--- config.mk ---
export PLATFORM = asap7
export DESIGN_NAME = irrigation_actuator_sequencer
export DESIGN_NICKNAME = d
export VERILOG_FILES = /design/src/rtl/rega_pkg.sv /design/src/rtl/sync_2ff.sv /design/src/rtl/irrigation_actuator_sequencer.sv
export SDC_FILE = /design/constraint.sdc
export NUM_CORES = 1
export LEC_CHECK = 0
export BUFFER_PORTS_ARGS = -buffer_cell BUFx2_ASAP7_75t_R
export CORE_ASPECT_RATIO = 1.2
export CORE_MARGIN = 1.5
export CORE_UTILIZATION = 56
export CORNER = BC
export CTS_BUF_LIST = BUFx8_ASAP7_75t_R BUFx16f_ASAP7_75t_R
export DETAILED_ROUTE_END_ITERATION = 10
export HOLD_SLACK_MARGIN = 15.0
export PLACE_DENSITY = 0.77
export SLEW_MARGIN = 20
export SYNTH_ARGS = -nofsm -noshare
export SYNTH_HDL_FRONTEND = slang
export SYNTH_SLANG_ARGS = --single-unit
--- constraint.sdc ---
# times in ps, capacitances in fF
create_clock -name clk -period 770 [get_ports clk]
set_clock_uncertainty 5 [all_clocks]
set_input_delay 154 -clock clk [delete_from_list [all_inputs] [get_ports clk]]
set_output_delay 154 -clock clk [all_outputs]
set_load 0.5 [all_outputs]
--- src/rtl/rega_pkg.sv ---
// rtl/rega_pkg.sv - shared state encoding and default timing for the irrigation actuator sequencer
package rega_pkg;

    typedef enum logic [2:0] {
        IDLE,
        DRIP,
        SPRAY,
        DEAD,
        FAULT
    } seqState_e;

    localparam int DEF_CNT_W         = 16;
    localparam int DEF_MIN_ON_CYCLES = 1000;
    localparam int DEF_DEAD_CYCLES   = 100;
    localparam int DEF_MAX_ON_CYCLES = 60000;

endpackage

--- src/rtl/sync_2ff.sv ---
// rtl/sync_2ff.sv - two-flop synchroniser for a bundle of asynchronous level inputs
module sync_2ff #(
    parameter int WIDTH = 1
) (
    input  logic             clk,
    input  logic             rst_n,
    input  logic [WIDTH-1:0] d,
    output logic [WIDTH-1:0] q
);

    logic [WIDTH-1:0] meta;

    // First flop may go metastable; the second gives it a full cycle to settle.
    always_ff @(posedge clk or negedge rst_n) begin
        if (!rst_n) begin
            meta <= '0;
            q    <= '0;
        end else begin
            meta <= d;
            q    <= meta;
        end
    end

endmodule

--- src/rtl/irrigation_actuator_sequencer.sv ---
// rtl/irrigation_actuator_sequencer.sv - drip/sprinkler/inlet actuator sequencer, optional watchdog via SEQ_WATCHDOG_EN
module irrigation_actuator_sequencer
    import rega_pkg::*;
#(
    parameter int CNT_W         = DEF_CNT_W,
    parameter int MIN_ON_CYCLES = DEF_MIN_ON_CYCLES,
    parameter int DEAD_CYCLES   = DEF_DEAD_CYCLES,
    parameter int MAX_ON_CYCLES = DEF_MAX_ON_CYCLES
) (
    input  logic clk,
    input  logic rst_n,
    input  logic gotejamentoReq,
    input  logic aspersaoReq,
    input  logic valvulaEntradaReq,
    input  logic alarme,
    input  logic clrFault,
    output logic gotejamentoOut,
    output logic aspersaoOut,
    output logic valvulaEntradaOut,
    output logic busy,
    output logic timeoutFlag
);

    localparam logic [CNT_W-1:0] MIN_ON_LAST = CNT_W'(MIN_ON_CYCLES - 1);
    localparam logic [CNT_W-1:0] DEAD_LAST   = CNT_W'(DEAD_CYCLES - 1);
    localparam logic [CNT_W-1:0] CNT_SAT     = '1;
`ifdef SEQ_WATCHDOG_EN
    localparam logic [CNT_W-1:0] MAX_ON_LAST = CNT_W'(MAX_ON_CYCLES - 1);
`endif

    logic [3:0] asyncIn;
    logic [3:0] syncOut;
    logic       gotejamentoReqS;
    logic       aspersaoReqS;
    logic       valvulaEntradaReqS;
    logic       alarmeS;

    seqState_e       state;
    seqState_e       nextState;
    logic [CNT_W-1:0] cnt;
    logic            ownReq;
    logic            otherReq;
    logic            valvulaReg;

    assign asyncIn = {alarme, valvulaEntradaReq, aspersaoReq, gotejamentoReq};

    sync_2ff #(
        .WIDTH(4)
    ) uSync (
        .clk  (clk),
        .rst_n(rst_n),
        .d    (asyncIn),
        .q    (syncOut)
    );

    assign gotejamentoReqS    = syncOut[0];
    assign aspersaoReqS       = syncOut[1];
    assign valvulaEntradaReqS = syncOut[2];
    assign alarmeS            = syncOut[3];

    // The active episode's own request and the competing one, so DRIP and SPRAY share one rule set.
    assign ownReq   = (state == SPRAY) ? aspersaoReqS : gotejamentoReqS;
    assign otherReq = (state == SPRAY) ? gotejamentoReqS : aspersaoReqS;

    // State register.
    always_ff @(posedge clk or negedge rst_n) begin
        if (!rst_n) begin
            state <= IDLE;
        end else begin
            state <= nextState;
        end
    end

    // Next-state logic; alarm always wins, and an episode can only end through DEAD.
    always_comb begin
        nextState = state;
        case (state)
            IDLE: begin
                if (!alarmeS) begin
                    if (gotejamentoReqS && !aspersaoReqS) begin
                        nextState = DRIP;
                    end else if (aspersaoReqS && !gotejamentoReqS) begin
                        nextState = SPRAY;
                    end
                end
            end
            DRIP, SPRAY: begin
                if (alarmeS) begin
                    nextState = DEAD;
`ifdef SEQ_WATCHDOG_EN
                end else if (cnt == MAX_ON_LAST && ownReq) begin
                    nextState = FAULT;
`endif
                end else if ((!ownReq || otherReq) && cnt >= MIN_ON_LAST) begin
                    nextState = DEAD;
                end
            end
            DEAD: begin
                if (cnt == DEAD_LAST) begin
                    nextState = IDLE;
                end
            end
            FAULT: begin
`ifdef SEQ_WATCHDOG_EN
                if (clrFault && !gotejamentoReqS && !aspersaoReqS) begin
                    nextState = IDLE;
                end
`else
                nextState = IDLE;
`endif
            end
            default: nextState = IDLE;
        endcase
    end

    // Shared counter: on-time in DRIP/SPRAY (saturating), dead time in DEAD, frozen in FAULT.
    always_ff @(posedge clk or negedge rst_n) begin
        if (!rst_n) begin
            cnt <= '0;
        end else begin
            case (state)
                DRIP, SPRAY: begin
                    if (nextState == state) begin
                        cnt <= (cnt == CNT_SAT) ? cnt : cnt + 1'b1;
                    end else if (nextState == DEAD) begin
                        cnt <= '0;
                    end
                end
                DEAD: begin
                    cnt <= (nextState == DEAD) ? cnt + 1'b1 : '0;
                end
                FAULT: begin
                    cnt <= cnt;
                end
                default: begin
                    cnt <= '0;
                end
            endcase
        end
    end

    // Inlet valve follows its request, dropped by alarm, independent of the irrigation FSM.
    always_ff @(posedge clk or negedge rst_n) begin
        if (!rst_n) begin
            valvulaReg <= 1'b0;
        end else begin
            valvulaReg <= valvulaEntradaReqS & ~alarmeS;
        end
    end

    // Moore output decode from the registered state.
    always_comb begin
        gotejamentoOut    = 1'b0;
        aspersaoOut       = 1'b0;
        busy              = 1'b0;
        valvulaEntradaOut = valvulaReg;
        case (state)
            DRIP: begin
                gotejamentoOut = 1'b1;
                busy           = 1'b1;
            end
            SPRAY: begin
                aspersaoOut = 1'b1;
                busy        = 1'b1;
            end
            DEAD: begin
                busy = 1'b1;
            end
            FAULT: begin
                valvulaEntradaOut = 1'b0;
            end
            default: begin
                busy = 1'b0;
            end
        endcase
    end

`ifdef SEQ_WATCHDOG_EN
    assign timeoutFlag = (state == FAULT);
`else
    logic unusedCfg;
    assign timeoutFlag = 1'b0;
    assign unusedCfg   = clrFault ^ (MAX_ON_CYCLES > MIN_ON_CYCLES);
`endif

endmodule

==> results.toml, run 1 <==
[status]
status = "completed"

[global_route]
grt_usage_pct = 4.96
grt_max_degree = 28
grt_pass1_vias = 1247
grt_pass1_wl_um = 512
grt_remaining_overflow = 0

[route]
vias = 1286
via_per_inst = 6.27
drt_iter0_drc = 36
wl_um = 309
detail-route-antenna-nets = 0
drcViolationCount = 0
firstDrtPassIters = 2
avgRoutedWirePerCell_um = 1.51

[synthesis]
synth-xor-area-share_pct = 5.67
synthesis.instances = 126
yosysTopAreaCell = "DFFASRHQNx1"
yosysSeqAreaShare_pct = 51.7
synth_comb_area_leader = "simple AND/OR/NAND/NOR gates"
syn_avg_cell_area_um2 = 0.157
netlist_area_um2 = 19.8
synthAdderAreaFrac_pct = 0
yosysWarnings = 1
synth_area_leaders = "DFFASRHQNx1 52%, XOR2x2 4.1%, AO21x1 4.0%, OA21x2 3.6%, AND2x2 3.5%"
synthFlopType = "DFFASRHQNx1"
synth_top_area_share_pct = 51.7
async_reset_ff_share_pct = 100
ys_seq_elements = 27
ys_types = 28
synth_compound_area_share_pct = 17.1
synth-simple-area-share_pct = 20.3

[clock_network]
h-tree-depth = 1
postCtsHoldBufs = 0
cts_resized = 0
cts.path.max_buffers = 2
numCtsBuffers = 3
cts_root_buf = "BUFx8"
clk_pin_slew_ps = 14
clock_latency_ps = 35
clkSinkCount = 27
cts_setup_buffers = 0
tritoncts = "built"

[worst_hold_path]
hold_start = "uSync.meta[1]"
holdPathStages = 1
min_to = "uSync.q[1]"
hold_class = "reg -> reg"

[placement]
io_buffers = 9
placedInstanceArea_um2 = 22.5
gp_congestion = 0.498
hpwlAfterDp_um = 228

[final_layout]
area_delta_synth_final_pct = 16.6
final_area_um2 = 23.1
layout-drive-gt1-share_pct = 25.8
fin_nets = 167
n_antenna_cell = 0

[critical_path]
startpoint_type = "flop"
worstPathMaxFanout = 7
timing.rr.end = "cnt[7]"
path_class = "reg -> out"
worstSetupEndpointType = "primary output"
arrival_ps = 148
r2r_setup_slack_ps = 495
cp.required_ps = 611
worstRegToRegCells = 6
r2r-start = "cnt[0]"

[timing]
post-route-period-util_pct = 39.8
period_needed_ps = 307
setup_viol = 0
slew_headroom_pct = 73.6
fin_tns_setup_ps = 0
worst_pin_slew_ps = 84.6
clock.fmax_ghz = 3.26
finalHoldViolCount = 0
rsz0062_at_grt = "false"
drv_slew = 0

[floorplan]
io_pins = 12
die_x_um = 8.43
initial_core_util_pct = 59.0
fp.dieH_um = 9.51
core.rowCount = 23
dieArea_um2 = 80.2
core-area_um2 = 33.5

[job]
maxCapViolCount = 0

[power]
ir_drop_v = 0.00294
p_per_area_nw_per_um2 = 5820
power.leakage_uw = 0.0103
-- cell usage after synthesis (3+ instances only) --
cell type    count
DFFASRHQNx1     27
INVx1           12
OA21x2           7
AO21x1           9
XOR2x2           5
NOR2x1           3
OR3x1            7
OR4x1            4
AND3x1           5
NAND2x1          3
OAI21x1          6
AND4x1           4
BUFx2            6
AND2x2           8
-- cells by family (layout without fill, tap and decap cells) --
group           count (synthesis)  in the layout
flops                          27             27
buf+inv                        18             25
other cells                     2             28
simple gates                   42             42
compound gates                 30             30
xor+xnor                        7              7
-- final cells by class --
| class | count | area (µm²) |
|---|---|---|
| multi-input combinational | 79 | 8.51 |
| fill | 174 | 10.5 |
| tap | 46 | 1.34 |
| inverter | 12 | 0.525 |
| clock buffer | 3 | 0.525 |
| timing repair buffer | 9 | 0.656 |
| clock inverter | 1 | 0.0583 |
| sequential | 27 | 10.2 |
| tie | 28 | 1.22 |
-- how the worst max path moves through the flow --
stage	endpoint	cells past startpoint	startpoint
2_1_floorplan	cnt[14]	6	cnt[0]
3_3_place_gp	cnt[11]	6	cnt[0]
3_5_place_dp	cnt[11]	6	cnt[0]
4_1_cts	gotejamentoOut	3	state[0]
5_1_grt	gotejamentoOut	3	state[0]
6_report	gotejamentoOut	3	state[0]
-- sequential cells by signal (all words and copies together), names as in the netlist --
register	cells
valvulaReg	1
uSync.q	4
state	2
uSync.meta	4
cnt	16
-- layer usage --
layer  vias up  GRT usage [%]  routed length [µm]
M7           -              0                   0
M6           0              0                   0
M5           0           1.72                   7
M4          10           1.10                  25
M3          77           11.5                 174
M2         722           9.50                 102
M1         477              -                   -
-- critical path, stage by stage, from the launching register on --
cell	delay, ps
DFFASRHQNx1	59
INVx1	17
AND2x2	21
BUFx2	14
-- through the flow --
stage          util, %  instances  setup slack (ps)  hold slack [ps]  total power (µW)
6_report          68.8        205               463             26.8               134
5_1_grt           68.8        205               459             27.1               138
3_5_place_dp      67.1        201               499             26.4               100
2_1_floorplan        -        152               514             25.8              94.3
3_3_place_gp      67.1        201               501             25.9              99.3
4_1_cts           68.8        205               464             26.6               134
-- cell usage in the layout (no fill, tap or decap), drive strengths merged, types with 4 or more instances in the layout --
master and instances:
OA21 7, TIEHI 27, AND4 4, BUF 12, OAI21 6, INV 13, AND3 5, OR3 7
AND2 8, XOR2 5, AO21 9, OR4 5, DFFASRHQN 27
-- report_power, final --
part	internal [µW]	switching (µW)
Clock	18.2	16.3
Sequential	43.6	8.21
Combinational	23.3	24.8
Note: power is estimated with default switching activity, not from simulation.
==> inputs of run 2 (changes only) <==
--- a/config.mk
+++ b/config.mk
@@ -5,6 +5,7 @@
 export SDC_FILE = /design/constraint.sdc
 export NUM_CORES = 1
 export LEC_CHECK = 0
+export ABC_AREA = 1
 export BUFFER_PORTS_ARGS = -buffer_cell BUFx2_ASAP7_75t_R
 export CORE_ASPECT_RATIO = 1.2
 export CORE_MARGIN = 1.5
@@ -13,7 +14,7 @@
 export CTS_BUF_LIST = BUFx8_ASAP7_75t_R BUFx16f_ASAP7_75t_R
 export DETAILED_ROUTE_END_ITERATION = 10
 export HOLD_SLACK_MARGIN = 15.0
-export PLACE_DENSITY = 0.77
+export PLACE_DENSITY = 0.76
 export SLEW_MARGIN = 20
 export SYNTH_ARGS = -nofsm -noshare
 export SYNTH_HDL_FRONTEND = slang
==> constraint.sdc (replaced) <==
# times in ps, capacitances in fF
create_clock -name clk -period 285 [get_ports clk]
set_clock_uncertainty 5 [all_clocks]
set_input_delay 57 -clock clk [delete_from_list [all_inputs] [get_ports clk]]
set_output_delay 57 -clock clk [all_outputs]
set_load 0.5 [all_outputs]
==> results.toml, run 2 <==
[synthesis]
syn_avg_cell_area_um2 = 0.147
synth_top_area_share_pct = 42.7
yosysWarnings = 1
yosysMostFrequentCell = "DFFASRHQNx1"
synth_common_cells = "27 x DFFASRHQNx1, 23 x INVx1, 20 x OAI21x1"
synthesis.instances = 163
ys_seq_elements = 27
yosysTopAreaCell = "DFFASRHQNx1"
async_reset_ff_share_pct = 100
ys_types = 27
yosysSeqAreaShare_pct = 42.7
synth_area_leaders = "DFFASRHQNx1 43%, OAI21x1 9.7%, XOR2x2 7.4%, NAND2x1 5.8%, AND2x2 4.4%"
netlist_area_um2 = 24.0
synthFlopType = "DFFASRHQNx1"

[global_route]
grt_max_degree = 28
grt_remaining_overflow = 0
grt_pass1_wl_um = 556
grt_usage_pct = 4.67
grt_pass1_vias = 1369

[clock_network]
cts_resized = 0
clock_latency_ps = 36
tritoncts = "built"
cts_root_buf = "BUFx8"
clk_pin_slew_ps = 16
clkSinkCount = 27
cts.path.max_buffers = 2
numCtsBuffers = 3
h-tree-depth = 1

[worst_hold_path]
hold_class = "in -> reg"
hold_start = "aspersaoReq"

[critical_path]
r2r-start = "state[0]"
critPathCapture = "cnt[5]"
timing.rr.end = "cnt[5]"
startpoint_type = "flop"
r2r_setup_slack_ps = 23
worstSetupEndpointType = "flop"
path_class = "reg -> reg"
arrival_ps = 279
worstRegToRegCells = 11
worstPathMaxFanout = 14
startpoint = "state[0]"
cp.required_ps = 302

[timing]
fin_tns_setup_ps = 0
slew_headroom_pct = 73.4
setup_viol = 0
finalHoldViolCount = 0
clock.fmax_ghz = 3.81
worst_pin_slew_ps = 85.2
drv_slew = 0
post-route-period-util_pct = 92.0
rsz0062_at_grt = "false"
period_needed_ps = 262
fin_ws_ps = 22.8

[power]
clkPwrFrac_pct = 16.0
p_int_uw = 314
p_total_uw = 614
ir_drop_v = 0.00669
switchingPower_uw = 301
p_comb_share_pct = 56.1
p_per_area_nw_per_um2 = 22300
power_frac_seq_pct = 27.9
power.leakage_uw = 0.0137
sw_frac_of_total_pct = 49.0

[floorplan]
dieArea_um2 = 91.2
die_x_um = 8.97
io_pins = 12
core-area_um2 = 41.7
fp.dieH_um = 10.2
core.rowCount = 26
initial_core_util_pct = 57.4

[route]
detail-route-antenna-nets = 0
drcViolationCount = 0
drt_iter0_drc = 25
avgRoutedWirePerCell_um = 1.24
vias = 1324
wl_um = 315
firstDrtPassIters = 2
via_per_inst = 5.19

[final_layout]
largest_reg_flops = 16
fillers = 240
mostFrequentLayoutCells = "27 x DFFASRHQNx1, 27 x TIEHIx1, 23 x INVx1, 20 x OAI21x1, 16 x NAND2x1"
top_register = "cnt"
layout-drive-gt1-share_pct = 29.6
n_antenna_cell = 0
instances_no_fill = 255
largest_registers = "cnt (16), uSync.meta (4), uSync.q (4)"
area_delta_synth_final_pct = 15.2
fin_nets = 211

[placement]
place_ws_ps = 26.1
dp.cells = 247
hpwlAfterDp_um = 247
io_buffers = 9
gp_congestion = 0.491

[status]
status = "completed"

[job]
maxCapViolCount = 0
==> run 2: cell types whose count changed after synthesis, sizes merged, moves of 4 or more <==
cell,delta
XOR2,+6
AO21,-7
NAND3,+4
NOR2,+12
AOI21,+6
AND2,+4
OA21,-6
AND4,-4
OR3,-7
INV,+17
OAI21,+14
OR4,-4
NAND2,+15
==> run 2: worst max-delay path, stage by stage (launching register included) <==
cell and delay [ps]:
DFFASRHQNx1 63, INVx3 12, NOR2x2 15, NAND2x2 12, OAI21x1 12, NAND2x2 14, OAI21x1 9, AOI21x1 20
AOI21x1 14, INVx1 19, NAND3x2 31, AOI21x1 15
==> run 2: repair_timing <==
item	CTS	global route
hold buffers	4	0
endpoints found under the hold margin	4	0
setup buffers	0	0
==> run 2: cell families (layout without fill, tap and decap cells) <==
group | after synthesis | in the layout | synth area share (%)
simple gates | 60 | 60 | 25.9
buf+inv | 32 | 46 | 8.52
compound gates | 29 | 29 | 13.8
flops | 27 | 27 | 42.7
xor+xnor | 13 | 13 | 8.70
other cells | 2 | 28 | 0.365
==> run 2: power groups by stage <==
stage                     Combinational, µW  Sequential (µW)  Clock (µW)
final                                   345              171        98.2
after global routing                    362              173         103
after CTS                               349              172         101
after detailed placement                347              175           0
after global placement                  342              174           0
after floorplan                         345              171           0
==> run 2: worst min path at each step <==
| stage | to | cells past startpoint |
|---|---|---|
| floorplan | uSync.q[0] | 1 |
| global placement | uSync.q[2] | 1 |
| detailed placement | uSync.q[3] | 1 |
| CTS | uSync.meta[3] | 2 |
| global route | uSync.meta[1] | 2 |
| finish | uSync.meta[1] | 2 |
==> run 2: final cells by class <==
class	count	area [µm²]	share of cell area, %
Clock buffer	3	0.525	1.90
Clock inverter	1	0.102	0.370
Inverter	29	1.44	5.23
Multi-Input combinational cell	102	11.6	42.0
Sequential cell	27	10.2	37.1
Tap cell	52	1.52	5.50
Tie cell	28	1.22	4.44
Timing Repair Buffer	13	0.948	3.44
==> run 2: stage by stage <==
step	utilization [%]	instance area [µm²]	hold WS, ps
after CTS	66.2	27.6	25.4
after floorplan	-	25.1	25.8
after detailed placement	64.0	26.7	26.1
after global placement	64.0	26.7	25.9
after global routing	66.2	27.6	24.6
final	66.2	27.6	25.1
==> run 2: layer usage <==
layer	share of wire (%)	up-vias	track usage [%]	routed length, µm
M1	-	547	-	-
M2	37	731	9.02	118
M3	56	38	11.2	177
M4	4.1	8	1.10	13
M5	1.9	0	0.998	6
M6	0	0	0	0
M7	0	-	0	0
==> inputs of run 3 (changes only) <==
--- a/config.mk
+++ b/config.mk
@@ -15,7 +15,7 @@
 export DETAILED_ROUTE_END_ITERATION = 10
 export HOLD_SLACK_MARGIN = 15.0
 export PLACE_DENSITY = 0.76
-export SLEW_MARGIN = 20
+export SLEW_MARGIN = 15
 export SYNTH_ARGS = -nofsm -noshare
 export SYNTH_HDL_FRONTEND = slang
 export SYNTH_SLANG_ARGS = --single-unit
==> constraint.sdc (replaced) <==
# times in ps, capacitances in fF
create_clock -name clk -period 259 [get_ports clk]
set_clock_uncertainty 5 [all_clocks]
set_input_delay 51.8 -clock clk [delete_from_list [all_inputs] [get_ports clk]]
set_output_delay 51.8 -clock clk [all_outputs]
set_load 0.5 [all_outputs]
==> results.toml, run 3 (synthesis gave the netlist of run 2 again) <==
[power]
p_per_area_nw_per_um2 = 24100
clkPwrFrac_pct = 15.2
power.leakage_uw = 0.0157
power_frac_seq_pct = 26.0
p_int_uw = 359
p_comb_share_pct = 58.7
ir_drop_v = 0.00693
sw_frac_of_total_pct = 48.3
switchingPower_uw = 336

[clock_network]
h-tree-depth = 1
tritoncts = "built"
cts.path.max_buffers = 2
clk_pin_slew_ps = 15
numCtsBuffers = 3
clkSinkCount = 27
cts_root_buf = "BUFx8"
clock_latency_ps = 36

[final_layout]
largest_registers = "cnt (16), uSync.meta (4), uSync.q (4)"
final_area_um2 = 28.9
fin_nets = 224
fillers = 200
area_delta_synth_final_pct = 20.6
largest_reg_flops = 16
layout-drive-gt1-share_pct = 33.8
mostFrequentLayoutCells = "27 x DFFASRHQNx1, 27 x TIEHIx1, 23 x INVx1, 20 x OAI21x1, 16 x NAND2x1"
n_antenna_cell = 0
top_register = "cnt"

[floorplan]
dieArea_um2 = 91.2
initial_core_util_pct = 57.4
core.rowCount = 26
die_x_um = 8.97
core-area_um2 = 41.7
fp.dieH_um = 10.2
io_pins = 12

[timing]
setup_viol = 0
fin_tns_setup_ps = 0
rsz0062_at_grt = "false"
period_needed_ps = 247
worst_pin_slew_ps = 88.5
finalHoldViolCount = 0
drv_slew = 0
clock.fmax_ghz = 4.05
post-route-period-util_pct = 95.4
slew_headroom_pct = 72.3

[global_route]
grt_pass1_wl_um = 583
grt_pass1_vias = 1462
grt_max_degree = 28
grt_remaining_overflow = 0
grt_usage_pct = 4.92

[job]
maxCapViolCount = 0

[critical_path]
path_class = "reg -> reg"
worstSetupEndpointType = "flop"
startpoint_type = "flop"
cp.required_ps = 277
arrival_ps = 265
worstPathMaxFanout = 14

[route]
via_per_inst = 5.20
vias = 1394
drcViolationCount = 0
wl_um = 333
drt_iter0_drc = 38
avgRoutedWirePerCell_um = 1.24
detail-route-antenna-nets = 0
firstDrtPassIters = 3

[status]
status = "completed"

[placement]
io_buffers = 9
hpwlAfterDp_um = 261
gp_congestion = 0.501
placedInstanceArea_um2 = 27.3

[worst_hold_path]
hold_class = "in -> reg"
## run 3: changes by cell type in the layout (fill, tap and decap cells not counted)
cell / before / now
BUFx6f: 0 / 3
BUFx3: 0 / 10
INVx5: 1 / 0
INVx4: 2 / 4
INVx3: 2 / 1
## run 3: power groups by stage
stage | logic, µW | registers (µW) | clock network (µW)
after detailed placement | 408 | 184 | 0
after global placement | 403 | 183 | 0
after floorplan | 379 | 188 | 0
after CTS | 410 | 181 | 108
final | 408 | 181 | 106
after global routing | 428 | 183 | 111
## run 3: layout make-up
type | count | area, µm² | share of cell area, %
clock inverters | 1 | 0.0875 | 0.303
flip-flops and latches | 27 | 10.2 | 35.4
multi-input cells | 102 | 11.6 | 40.1
tie cells | 28 | 1.22 | 4.24
inverters | 29 | 1.46 | 5.05
repair buffers | 26 | 2.26 | 7.82
clock buffers | 3 | 0.525 | 1.82
well taps | 52 | 1.52 | 5.25
## run 3: worst max-delay path: stages (launching register included)
cell         delay, ps
DFFASRHQNx1         52
INVx2               11
NOR2x1              11
AND2x2              19
NAND2x1              9
OAI21x1             14
NAND2x1             13
AOI21x1             16
INVx4               10
NOR2x2              11
OAI21x1             23
INVx4               21
AOI21x1             14
## run 3: what timing repair did
item	CTS	global route
gates resized for setup	0	1
hold buffers	4	0
hold endpoints to repair	4	0
setup endpoints to repair	0	14
setup buffers	0	6
## run 3: path summary, 6_finish.rpt
path                               start            end  slack, ps  cells after the start
min                          aspersaoReq  uSync.meta[1]         20                      2
min in group asynchronous          rst_n       state[0]         23                      1
max in group asynchronous          rst_n         cnt[7]        207                      1
max reg2reg                       cnt[4]         cnt[5]         12                     12
min reg2reg                uSync.meta[1]     uSync.q[1]         27                      1
max                               cnt[4]         cnt[5]         12                     12
## run 3: per-stage QoR
step                      instances  hold slack [ps]  worst slack [ps]  utilization (%)  total power (µW)
after floorplan                 189             25.8              18.3                -               567
after global placement          254             25.9              12.5             65.4               586
after detailed placement        254             26.8              8.49             65.4               593
after CTS                       262             21.0              5.89             67.6               699
after global routing            268             20.1              2.51             69.3               723
final                           268             20.4              12.0             69.3               695
## run 3: per-layer routing
metal	wire (µm)	up-vias	global-route usage (%)
M7	0	-	0
M6	0	0	0
M5	8	0	1.57
M4	9	11	0.963
M3	194	27	11.6
M2	120	783	9.51
M1	-	573	-
